--- src/rtl/riscv_pkg.sv ---
// Shared RISC-V core definitions: PC-stage state encoding and architectural widths.
package riscv_pkg;

    localparam int XLEN        = 32;
    localparam int INSTR_BYTES = 4;

    typedef enum logic [1:0] {
        BOOT = 2'd0,
        RUN  = 2'd1,
        TRAP = 2'd2
    } pc_state_t;

endpackage

--- src/rtl/pc_fetch_unit_sumador.sv ---
// Plain W-bit adder (Sumador); the carry out is discarded, so the sum wraps modulo 2^W.
module Sumador #(
    parameter int W = 32
) (
    input  logic [W-1:0] A,
    input  logic [W-1:0] B,
    output logic [W-1:0] S
);

    assign S = A + B;

endmodule

--- src/rtl/pc_fetch_unit.sv ---
// Fetch PC register with imem valid/ready request, redirect, wrapping fetch counter.
// Optional macro PC_TRAP_EN: misaligned redirect targets raise a trap instead of being aligned.
module pc_fetch_unit
    import riscv_pkg::*;
#(
    parameter logic [XLEN-1:0] RESET_VEC = 32'h0000_0000,
    parameter int              CNT_W     = 32
) (
    input  logic             clk,
    input  logic             rst,
    input  logic             stall,
    input  logic             redirect_valid,
    input  logic [XLEN-1:0]  redirect_target,
    input  logic             imem_ready,
    output logic [XLEN-1:0]  pc,
    output logic             pc_valid,
    output logic [XLEN-1:0]  pc_plus4,
    output logic [CNT_W-1:0] fetch_cnt,
    output logic             trap,
    output logic [XLEN-1:0]  trap_addr
);

    pc_state_t        state, state_next;
    logic [XLEN-1:0]  pc_next;
    logic [CNT_W-1:0] cnt_next;
    logic             accept;

    Sumador #(.W(XLEN)) u_pc_adder (
        .A(pc),
        .B(XLEN'(INSTR_BYTES)),
        .S(pc_plus4)
    );

    assign pc_valid = (state == RUN);
    assign accept   = pc_valid & imem_ready & ~stall;

`ifdef PC_TRAP_EN
    logic            trap_next;
    logic [XLEN-1:0] trap_addr_next;
    logic            target_aligned;

    assign target_aligned = (redirect_target[1:0] == 2'b00);

    always_comb begin
        state_next     = state;
        pc_next        = pc;
        cnt_next       = fetch_cnt;
        trap_next      = trap;
        trap_addr_next = trap_addr;
        case (state)
            BOOT: state_next = RUN;
            RUN: begin
                if (accept) cnt_next = fetch_cnt + CNT_W'(1);
                if (redirect_valid) begin
                    if (target_aligned) begin
                        pc_next = redirect_target;
                    end else begin
                        // PC keeps the last good address; the bad target is reported instead
                        state_next     = TRAP;
                        trap_next      = 1'b1;
                        trap_addr_next = redirect_target;
                    end
                end else if (accept) begin
                    pc_next = pc_plus4;
                end
            end
            TRAP: begin
                if (redirect_valid && target_aligned) begin
                    state_next     = RUN;
                    pc_next        = redirect_target;
                    trap_next      = 1'b0;
                    trap_addr_next = '0;
                end
            end
            default: state_next = BOOT;
        endcase
    end

    always_ff @(posedge clk) begin
        if (rst) begin
            state     <= BOOT;
            pc        <= RESET_VEC;
            fetch_cnt <= '0;
            trap      <= 1'b0;
            trap_addr <= '0;
        end else begin
            state     <= state_next;
            pc        <= pc_next;
            fetch_cnt <= cnt_next;
            trap      <= trap_next;
            trap_addr <= trap_addr_next;
        end
    end
`else
    always_comb begin
        state_next = state;
        pc_next    = pc;
        cnt_next   = fetch_cnt;
        case (state)
            BOOT: state_next = RUN;
            RUN: begin
                if (accept) cnt_next = fetch_cnt + CNT_W'(1);
                // Misaligned targets are silently word-aligned
                if (redirect_valid)  pc_next = redirect_target & ~XLEN'(3);
                else if (accept)     pc_next = pc_plus4;
            end
            default: state_next = BOOT;
        endcase
    end

    always_ff @(posedge clk) begin
        if (rst) begin
            state     <= BOOT;
            pc        <= RESET_VEC;
            fetch_cnt <= '0;
        end else begin
            state     <= state_next;
            pc        <= pc_next;
            fetch_cnt <= cnt_next;
        end
    end

    assign trap      = 1'b0;
    assign trap_addr = '0;
`endif

endmodule

--- config.mk ---
export PLATFORM = asap7
export DESIGN_NAME = pc_fetch_unit
export DESIGN_NICKNAME = d
export VERILOG_FILES = /design/src/rtl/riscv_pkg.sv /design/src/rtl/pc_fetch_unit_sumador.sv /design/src/rtl/pc_fetch_unit.sv
export SDC_FILE = /design/constraint.sdc
export NUM_CORES = 1
export LEC_CHECK = 0
export BUFFER_PORTS_ARGS = -buffer_cell BUFx2_ASAP7_75t_R
export CORE_MARGIN = 0.75
export CORE_UTILIZATION = 35
export CORNER = BC
export CTS_CLUSTER_DIAMETER = 20
export DETAILED_ROUTE_END_ITERATION = 8
export PLACE_DENSITY = 0.62
export SLEW_MARGIN = 0
export SYNTH_ARGS = -nofsm -noshare
export SYNTH_HDL_FRONTEND = slang
export SYNTH_HIERARCHICAL = 1
export SYNTH_MINIMUM_KEEP_SIZE = 0
export SYNTH_SLANG_ARGS = --single-unit
--- constraint.sdc ---
# times in ps, capacitances in fF
create_clock -name clk -period 630 [get_ports clk]
set_input_delay 63 -clock clk [delete_from_list [all_inputs] [get_ports clk]]
set_output_delay 63 -clock clk [all_outputs]
set_load 5 [all_outputs]
==> summary.md, run 1 <==
| Metric | Value |
|---|---|
| Final Skew | 4.276 ps |
| Antenna Diode Count | 0 |
| CP Capture Type | primary output |
| Largest net degree at the start of global routing | 42 |
| Worst-case clock buffer depth | 2 |
| Hold crit path type | in2reg |
| Ys async rst share | 0% |
| Yosys warns | 33 |
| Setup CP Type | reg2out |
| Share of layout cells above drive strength 1 | 45.12% |
| WL M2 | 788 µm |
| CP Cell Sequence | INVx1 -> AO211x2 -> AND5x1 -> OR2x6 -> AO221x2 -> AO21x2 -> AO221x1 -> XOR2x1 -> BUFx2 |
| CP max stage delay | 36 ps |
| Total core area | 239.3 µm² |
| Leak | 67.22 nW |
| Port bufs | 131 |
| Cell area after synthesis | 84.97 µm² |
| Overall Global Routing Usage | 8.237% |
| Skew-Pair Late Insertion Delay | 50 ps |
| Status | finished, final reports clean |
| Drt total wl | 1.972 mm |
| Cts hold-fix bufs | 0 |
| Fin Setup TNS | 0 ps |
| Flops & latches, synth | 65 |
| RSZ-0062 raised after global routing | false |
| Ys flop type | DFFHQNx1 |
| Tcrit/Tclk final | 58.78% |
| Post-DRT Antenna Nets | 0 |
| Post-Syn Area per Cell | 0.1159 µm² |
| Largest delay contributor family on the critical path | compound AO/OA/AOI/OAI gates |
| Worst path required time | 567 ps |
| CP bufs+invs | 2 |
| Slew @ Worst Pin | 208.6 ps |
| First-pass GRT wire length | 3.048 mm |
| Vias per Instance | 6.430 |
| Fin Hold WS | 23.23 ps |
| Post-synthesis compound-gate area fraction | 20.93% |
| Final #Nets | 986 |
| Xor/xnor share of the synthesized area | 14.40% |
| Clock-pin slew on the worst setup and hold paths | 23 ps |
| CTS Root Cell | BUFx4 |
| Max Fclk | 2700 MHz |
| Vias in the first global route | 6226 |
| Hold Vio Cnt, Final | 0 |
| TritonCTS clock tree | built |
| Clock Sink Count | 65 |
| Fillers | 1361 |
| Post-CTS Setup Bufs | 0 |
| Synth area leaders | DFFHQNx1 (22%), AND2x2 (11%), XOR2x2 (8.5%), AO21x1 (6.7%), OR3x1 (6.1%) |
| Simple-Gate Fraction of Synth Area | 27.75% |
| GPL Wtd Cong | 0.5643 |
| Syn Inst Count | 733 |
| Drt pass-1 iters | 3 |
| Minimum clock period | 370.3 ps |
| Die area | 291.8 µm² |
| Via count | 6861 |
| # IOs | 167 |
| WL M4 | 154 µm |
| Synth top area share | 22.31% |
| Wire length per cell | 1.848 µm |
| Post-CTS sizing | 0 |
| Finish-stage setup viols | 0 |
| Max-slew violation count | 0 |
| GR Overflow Total | 0 |
| Max-Slew Margin vs Limit | 34.82% |
| Most frequent cells in the layout | TIELOx1 (131), BUFx2 (131), AND2x2 (106), INVx1 (77) |
| Yosys top cell by area | DFFHQNx1 |
| Drt initial violations | 121 |
| CP Data Arrival Time | 307 ps |
| Combinational family with the most area after synthesis | simple AND/OR/NAND/NOR gates |
| CP max FO | 7 |
| H-tree levels | 3 |
| Pwr dens | 5354 mW/mm² |
| Max stage delay cell, worst path | DFFHQNx1 |
| M3 Wirelength | 945 µm |
| Adder-cell share of the synthesized area | 5.027% |
| Total CTS buffers | 9 |
| CP Launch Type | flip-flop |
| Die width | 17.08 µm |
| Netlist cell types | 42 |
| Max-cap violation count | 0 |
| P&R area growth vs syn | 19.20% |
| Placed wire-length estimate | 1.526 mm |
| Initial Util | 35.50% |
| Max IR drop VDD | 1.615 mV |
| DRC | 0 |
| Die Y | 17.08 µm |
| Sequential share of the synthesized area | 22.31% |
| Cell Rows | 57 |
[registers in the layout, indices dropped and copies added, names as in the netlist]
signal and count:
fetch_cnt 32, pc 32, state 1
[worst reg2reg max path, stage delays in order (launching register included)]
cell and delay (ps):
DFFHQNx1 124, NOR2x1 128, OA211x2 62
[cell usage after synthesis, types with 2 or more instances]
cell type	n
AND2x2	106
AND3x1	29
AND4x1	3
AND5x1	2
AO211x2	4
AO21x1	65
AO21x2	2
AO221x1	8
AOI211x1	5
AOI21x1	8
BUFx2	60
BUFx3	2
DFFHQNx1	65
INVx1	77
MAJx2	31
NAND2x1	5
NOR2x1	6
OA211x2	37
OA21x2	10
OA22x2	2
OAI21x1	14
OR2x2	11
OR3x1	59
OR4x1	24
OR5x1	8
XNOR2x2	28
XOR2x1	3
XOR2x2	45
[power breakdown]
group          internal (mW)  leakage [nW]  total, mW  switching, mW
combinational          0.117          55.3      0.255          0.138
sequential             0.163          10.6      0.166        0.00353
clock                 0.0441          1.30      0.121         0.0768
total                  0.324          67.2      0.542          0.219
[final timing paths]
path	startpoint	end	slack [ps]	cells after the start
worst min register to register	fetch_cnt[31]$_SDFFE_PP0P_	fetch_cnt[31]$_SDFFE_PP0P_	48	2
worst min-delay path	rst	fetch_cnt[19]$_SDFFE_PP0P_	23	2
worst max-delay path	pc[2]$_SDFFE_PP0P_	pc_plus4[25]	260	9
worst max register to register	state[0]$_SDFFE_PP0N_	pc[19]$_SDFFE_PP0P_	315	2
[area by class of cell]
class                      instances  area [µm²]  share of cell area (%)
multi-input combinational        526       57.87                   57.13
sequential                        65       18.95                   18.71
timing repair buffer             133       9.725                   9.601
tie                              136       5.949                   5.873
inverter                          77       3.368                   3.325
tap                              114       3.324                   3.282
clock inverter                     7       1.181                   1.166
clock buffer                       9      0.9185                  0.9069
[stage by stage]
step / util [%] / worst slack (ps) / cells / power, mW / area [µm²]
finish: 42.32 / 259.7 / 1067 / 0.5423 / 101.3
global route: 42.32 / 248.2 / 1067 / 0.5600 / 101.3
CTS: 42.32 / 257.4 / 1067 / 0.5433 / 101.3
detailed placement: 41.44 / 291.1 / 1051 / 0.4265 / 99.19
global placement: 41.44 / 293.3 / 1051 / 0.4265 / 99.19
floorplan: - / 320.9 / 867 / 0.3857 / 90.83
[kinds of logic (layout without fill, tap and decap cells)]
group / count (synthesis) / after routing
and+or+nand+nor: 258 / 258
xor gates and xnor gates: 76 / 76
AOI/OAI and AO/OA: 160 / 160
DFF: 65 / 65
other: 2 / 136
adders and majority gates: 32 / 32
buffers and inverters: 140 / 226
[per-layer routing]
metal	share of wire [%]	GRT usage [%]
M7	0	0
M6	0	0
M5	4.2	2.400
M4	7.8	2.478
M3	48	16.88
M2	40	18.30
(Power assumes the default switching activity.)
==> run 2, diff against run 1 <==
==> constraint.sdc (replaced) <==
# times in ps, capacitances in fF
create_clock -name clk -period 355 [get_ports clk]
set_input_delay 35.5 -clock clk [delete_from_list [all_inputs] [get_ports clk]]
set_output_delay 35.5 -clock clk [all_outputs]
set_load 5 [all_outputs]
==> run 2 against run 1 <==
Worst setup slack lost 240 ps. Non-clock buffer count grew 3. Flip-flop and latch count is the same. Total power grew 77%. Global-route usage shrank 0.12 points. Count of clock-buffer cells in the layout grew 1. Via count shrank 0.19%. Critical path type unchanged. Critical endpoint unchanged. Highest routed layer unchanged.
==> summary.md, run 2 (same netlist as run 1, synthesis figures left out) <==
| Metric | Value |
|---|---|
| Status | finished, final reports clean |
| Vias in the first global route | 6099 (-2.0%) |
| Clock Sink Count | 65 (unchanged) |
| Skew-Pair Late Insertion Delay | 50 ps (about the same) |
| Busiest grt layer | M2 |
| Wire length per cell | 1.825 µm (-1.2%) |
| R2R Path Start | pc[2]$_SDFFE_PP0P_ |
| Grt M3 use | 16.53% (-0.35 points) |
| Fin Setup TNS | 0 ps (unchanged) |
| Commonest non-fill, non-tap cell in the layout | BUFx2 |
| Max Fclk | 2950 MHz |
| CP Launch Type | flip-flop |
| Largest registers | fetch_cnt (32), pc (32), state (1) |
| First-pass GRT wire length | 2.984 mm (-2.1%) |
| Total CTS buffers | 9 (unchanged) |
| Cell Rows | 57 (unchanged) |
| Via count | 6848 (-0.19%) |
| Routing usage on M2 | 18.23% (-0.066 points) |
| P&R area growth vs syn | 19.20% (unchanged) |
| Reg2reg setup slack | 60 ps (-255 ps) |
| Crit path to | pc_plus4[25] |
| Hold Vio Cnt, Final | 0 (unchanged) |
| Antenna Diode Count | 0 (unchanged) |
| Final instance area | 101.3 µm² (unchanged) |
| Setup crit start | pc[2]$_SDFFE_PP0P_ |
| Slew @ Worst Pin | 166.9 ps (-41.64 ps) |
| Drt total wl | 1.953 mm (-0.96%) |
| Pwr dens | 9467 mW/mm² (+77%) |
| CP max FO | 7 (unchanged) |
| Post-CTS sizing | 0 (unchanged) |
| Worst-case clock buffer depth | 2 (unchanged) |
| Layout Cells excl Fill | 1070 (+0.28%) |
| Largest delay contributor family on the critical path | compound AO/OA/AOI/OAI gates |
| Post-DRT Antenna Nets | 0 (unchanged) |
| CP Capture Type | primary output |
| Fin Hold WS | 7.517 ps (-15.71 ps) |
| Die Y | 17.08 µm (unchanged) |
| Max stage delay cell, worst path | DFFHQNx1 |
| M4 Use GR | 2.108% (-0.37 points) |
| Setup CP Type | reg2out |
| Final #Nets | 989 (+0.30%) |
| CTS Root Cell | BUFx4 |
| CP Data Arrival Time | 303 ps (-4 ps) |
| Overall Global Routing Usage | 8.119% (-0.12 points) |
| DRC | 0 (unchanged) |
| Tcrit/Tclk final | 95.49% |
| Initial Util | 35.50% (unchanged) |
| Max-cap violation count | 0 (unchanged) |
| Die area | 291.8 µm² (unchanged) |
| Vias per Instance | 6.400 (-0.47%) |
| Instance count on the critical path | 9 (unchanged) |
| Largest net degree at the start of global routing | 34 (-19%) |
| CP max stage delay | 37 ps (about the same) |
| GR Overflow Total | 0 (unchanged) |
| Share of layout cells above drive strength 1 | 45.29% (+0.17 points) |
| Drt initial violations | 110 (-9.1%) |
| DP Area | 99.36 µm² (+0.18%) |
| RSZ-0062 raised after global routing | false |
| Max-slew violation count | 0 (unchanged) |
| Placed cell count | 1053 (+0.19%) |
| TritonCTS clock tree | built |
| Clock-pin slew on the worst setup and hold paths | 21 ps (-2 ps) |
| Die width | 17.08 µm (unchanged) |
| R2R depth | 11 (+9) |
| Worst path required time | 320 ps (-247 ps) |
| CP bufs+invs | 2 (unchanged) |
| Most frequent cells in the layout | BUFx2 (132), TIELOx1 (131), AND2x2 (106), INVx1 (77) |
| Final Skew | 3.750 ps (-0.5260 ps) |
| Minimum clock period | 339.0 ps |
| CP Cell Sequence | INVx1 -> AO222x2 -> AND5x1 -> OR2x6 -> AO221x2 -> AO21x2 -> AO221x1 -> XOR2x1 -> BUFx2 |
| Max-Slew Margin vs Limit | 47.83% (+13 points) |
| # IOs | 167 (unchanged) |
| GPL Wtd Cong | 0.5674 (+0.55%) |
| Hold crit path type | in2reg |
| Total core area | 239.3 µm² (unchanged) |
| Finish-stage setup viols | 0 (unchanged) |
| Drt pass-1 iters | 3 (unchanged) |
| H-tree levels | 3 (unchanged) |
| Placed wire-length estimate | 1.523 mm (-0.24%) |
| Port bufs | 131 (unchanged) |
| Max IR drop VDD | 3.200 mV (+98%) |
| Leak | 67.35 nW (+0.19%) |
| R2r endpoint | pc[25]$_SDFFE_PP0P_ |
[run 2: cell count changes in the layout (fill, tap and decap cells not counted), sizes merged]
cell	change
BUF	+4
CKINVDC	-1
[run 2: worst register-to-register path, delay by kind of cell (launching register included)]
kind                      cells  stage delay [ps]
AOI/OAI and AO/OA             6              156
xor gates and xnor gates      1               20
buffers and inverters         1               18
DFF                           1               37
and+or+nand+nor               3               63
[run 2: cell type report]
class | instances | area [µm²]
Clock buffer | 10 | 1.035
Clock inverter | 6 | 0.8165
Fill cell | 1337 | 138.1
Inverter | 77 | 3.368
Multi-Input combinational cell | 526 | 57.87
Sequential cell | 65 | 18.95
Tap cell | 114 | 3.324
Tie cell | 136 | 5.949
Timing Repair Buffer | 136 | 9.973
[run 2: what timing repair did]
item	4_1_cts	5_1_grt
setup buffers	0	0
endpoints found under the hold margin	4	0
hold buffers	1	0
[run 2: stage by stage]
| stage | power [mW] | util (%) | worst slack, ps |
|---|---|---|---|
| 2_1_floorplan | 0.6844 | - | 45.85 |
| 3_3_place_gp | 0.7569 | 41.51 | 46.30 |
| 4_1_cts | 0.9616 | 42.32 | 13.23 |
| 6_report | 0.9589 | 42.32 | 16.02 |
| 5_1_grt | 0.9920 | 42.32 | 4.600 |
| 3_5_place_dp | 0.7571 | 41.51 | 41.49 |
[run 2: how the worst min path moves through the flow]
stage / from / to / slack [ps] / cells after the start
finish: rst / fetch_cnt[19]$_SDFFE_PP0P_ / 8 / 3
global route: rst / fetch_cnt[19]$_SDFFE_PP0P_ / 5 / 3
CTS: rst / fetch_cnt[19]$_SDFFE_PP0P_ / 6 / 3
detailed placement: fetch_cnt[31]$_SDFFE_PP0P_ / fetch_cnt[31]$_SDFFE_PP0P_ / 47 / 2
global placement: fetch_cnt[31]$_SDFFE_PP0P_ / fetch_cnt[31]$_SDFFE_PP0P_ / 47 / 2
floorplan: rst / fetch_cnt[19]$_SDFFE_PP0P_ / 30 / 1
[run 2: power by group]
group          internal, mW  switching (mW)
registers             0.289         0.00379
clock network        0.0811           0.129
logic                 0.207           0.248
[run 2: layer usage]
metal / up-vias / wire length (µm) / share of wire, %
M7: - / 0 / 0
M5: 0 / 86 / 4.4
M6: 0 / 0 / 0
M1: 2792 / - / -
M3: 339 / 944 / 48
M2: 3601 / 774 / 40
M4: 116 / 147 / 7.5
==> run 3, diff against run 2 <==
--- a/config.mk
+++ b/config.mk
@@ -7,11 +7,11 @@
 export LEC_CHECK = 0
 export BUFFER_PORTS_ARGS = -buffer_cell BUFx2_ASAP7_75t_R
 export CORE_MARGIN = 0.75
-export CORE_UTILIZATION = 35
+export CORE_UTILIZATION = 40
 export CORNER = BC
 export CTS_CLUSTER_DIAMETER = 20
 export DETAILED_ROUTE_END_ITERATION = 8
-export PLACE_DENSITY = 0.62
+export PLACE_DENSITY = 0.68
 export SLEW_MARGIN = 0
 export SYNTH_ARGS = -nofsm -noshare
 export SYNTH_HDL_FRONTEND = slang
==> run 3 against run 2 <==
Hold slack improved by 2.1 ps. Non-clock buffer count is the same. Clock power rose by 18%. Global-route usage grew 0.77 points. Sequential power barely moved. Sequential share of layout area down 0.078 points. Register-to-register slack better by 2 ps. Clock skew rose by 0.66 ps. Die area down 11%. Maximum frequency up 0.65%. Critical path type unchanged. Critical endpoint unchanged. Largest power group unchanged. Highest routed layer unchanged.
==> summary.md, run 3 (same netlist as run 1, synthesis figures left out) <==
| Metric | Value |
|---|---|
| Final WS setup | 18.21 ps (+2.194 ps) |
| Internal power | 609.7 µW (+5.6%) |
| Vias per Instance | 6.422 (+0.34%) |
| Hold Vio Cnt, Final | 0 (unchanged) |
| Psw | 385.0 µW (+0.93%) |
| Drt total wl | 1.899 mm (-2.8%) |
| Total core area | 207.9 µm² (-13%) |
| Total CTS buffers | 9 (unchanged) |
| Sequential Power Share | 29.5% (-1.0 points) |
| M3 Wirelength | 879 µm (-6.9%) |
| WL M2 | 778 µm (+0.52%) |
| Share of layout cells above drive strength 1 | 45.29% (unchanged) |
| Reg2reg setup slack | 62 ps (+2 ps) |
| Max IR drop VDD | 3.224 mV (+0.73%) |
| Dpl ws | 57.14 ps (+15.64 ps) |
| GR Overflow Total | 0 (unchanged) |
| Final #Nets | 989 (unchanged) |
| # IOs | 167 (unchanged) |
| Leak | 67.85 nW (+0.74%) |
| Largest registers | fetch_cnt (32), pc (32), state (1) |
| CP Capture Type | primary output |
| CP Launch Type | flip-flop |
| Initial Util | 40.88% (+5.4 points) |
| Setup CP Type | reg2out |
| Slew @ Worst Pin | 169.4 ps (+2.487 ps) |
| CP Data Arrival Time | 301 ps (-2 ps) |
| Fin Setup TNS | 0 ps (unchanged) |
| CP max FO | 4 (-3) |
| Minimum clock period | 336.8 ps (-2.194 ps) |
| Finish-stage setup viols | 0 (unchanged) |
| Via count | 6820 (-0.41%) |
| Drt pass-1 iters | 4 (+1) |
| Post-DRT Antenna Nets | 0 (unchanged) |
| CTS Root Cell | BUFx4 |
| DP Area | 99.19 µm² (-0.18%) |
| Final instance area | 101.7 µm² (+0.42%) |
| Vias in the first global route | 6318 (+3.6%) |
| Status | finished, final reports clean |
| Max Fclk | 2969 MHz (+0.65%) |
| Worst-case clock buffer depth | 2 (unchanged) |
| Worst path required time | 320 ps (about the same) |
| Clock Sink Count | 65 (unchanged) |
| Largest net degree at the start of global routing | 43 (+26%) |
| Switching Fraction | 38.70% (-1.1 points) |
| Drt initial violations | 176 (+60%) |
| Skew-Pair Late Insertion Delay | 50 ps (about the same) |
| Power share of the combinational group | 45.6% (-1.9 points) |
| First-pass GRT wire length | 3.005 mm (+0.70%) |
| GPL Wtd Cong | 0.5754 (+1.4%) |
| Clock-pin slew on the worst setup and hold paths | 22 ps (+2 ps) |
| RSZ-0062 raised after global routing | false |
| Most frequent cells in the layout | BUFx2 (132), TIELOx1 (131), AND2x2 (106), INVx1 (77) |
| Max-cap violation count | 0 (unchanged) |
| Pwr dens | 9780 mW/mm² (+3.3%) |
| Placed wire-length estimate | 1.487 mm (-2.4%) |
| DRC | 0 (unchanged) |
| Die width | 16.07 µm (-5.9%) |
| Max-Slew Margin vs Limit | 47.05% (-0.78 points) |
| Tcrit/Tclk final | 94.87% (-0.62 points) |
| Hold crit path type | in2reg |
| Tot Pwr | 994.8 µW (+3.7%) |
| H-tree levels | 3 (unchanged) |
| Die area | 258.4 µm² (-11%) |
| Post-CTS Setup Bufs | 0 (unchanged) |
| TritonCTS clock tree | built |
| Antenna Diode Count | 0 (unchanged) |
| Final Skew | 4.405 ps (+0.6551 ps) |
| Overall Global Routing Usage | 8.887% (+0.77 points) |
| Wire length per cell | 1.788 µm (-2.0%) |
| Die Y | 16.07 µm (-5.9%) |
| Commonest non-fill, non-tap cell in the layout | BUFx2 |
| Max-slew violation count | 0 (unchanged) |
| Clock power share | 24.9% (+2.9 points) |
| P&R area growth vs syn | 19.70% |
| WL M4 | 154 µm (+4.8%) |
| Port bufs | 131 (unchanged) |
| Cell Rows | 53 (-7.0%) |
==> run 3: cell count changes in the layout (fill, tap and decap cells not counted) <==
cell          previous run  this run
INVx5                    3         0
INVx6                    1         3
BUFx24                   0         1
BUFx3                    4         3
BUFx4f                   1         0
BUFx6f                   0         1
CKINVDCx6p67             0         1
==> run 3: layout make-up <==
class	count	area (µm²)
Fill cell	1171	106.2
Multi-Input combinational cell	526	57.87
Sequential cell	65	18.95
Timing Repair Buffer	136	10.03
Tie cell	136	5.949
Inverter	77	3.368
Tap cell	106	3.091
Clock buffer	10	1.356
Clock inverter	6	1.094
==> run 3: worst paths after layout <==
check,from,to,cells after the start
max,pc[1]$_SDFFE_PP0P_,pc_plus4[25],9
min,rst,fetch_cnt[19]$_SDFFE_PP0P_,3
max reg2reg,pc[2]$_SDFFE_PP0P_,pc[25]$_SDFFE_PP0P_,11
min reg2reg,fetch_cnt[31]$_SDFFE_PP0P_,fetch_cnt[31]$_SDFFE_PP0P_,2
==> run 3: power by group through the flow <==
| stage | Combinational [mW] | Clock (mW) | Sequential, mW |
|---|---|---|---|
| after global placement | 0.451 | 0 | 0.304 |
| final | 0.454 | 0.247 | 0.294 |
| after global routing | 0.472 | 0.259 | 0.294 |
| after detailed placement | 0.451 | 0 | 0.304 |
| after floorplan | 0.381 | 0 | 0.303 |
| after CTS | 0.453 | 0.250 | 0.294 |
==> run 3: per-stage QoR <==
stage                     instances  util (%)  hold WS (ps)
after floorplan                 867         -         30.23
after global placement         1045     47.72         46.68
after detailed placement       1045     47.72         47.72
after CTS                      1062     48.93         8.156
after global routing           1062     48.93         7.268
final                          1062     48.93         9.643
==> run 3: routing by layer <==
layer	global-route usage (%)	vias to the layer above	part of all wire [%]
M7	0	-	0
M6	0	0	0
M5	3.491	0	4.6
M4	2.706	102	8.1
M3	17.24	376	46
M2	19.93	3549	41
M1	-	2793	-
==> run 3: critical path, cell delays in order (launching register included) <==
cell and delay, ps:
DFFHQNx1 40, INVx1 20, AO211x2 25, AND5x1 33, OR2x6 21, AO221x2 25, AO21x2 22, AO221x1 24
XOR2x1 18, BUFx2 21
==> run 3: repair_timing <==
action / in CTS / in global routing
endpoints found under the hold margin: 2 / 0
hold buffers: 1 / 0
gates resized for setup: 0 / 0
endpoints found under the setup margin: 0 / 0
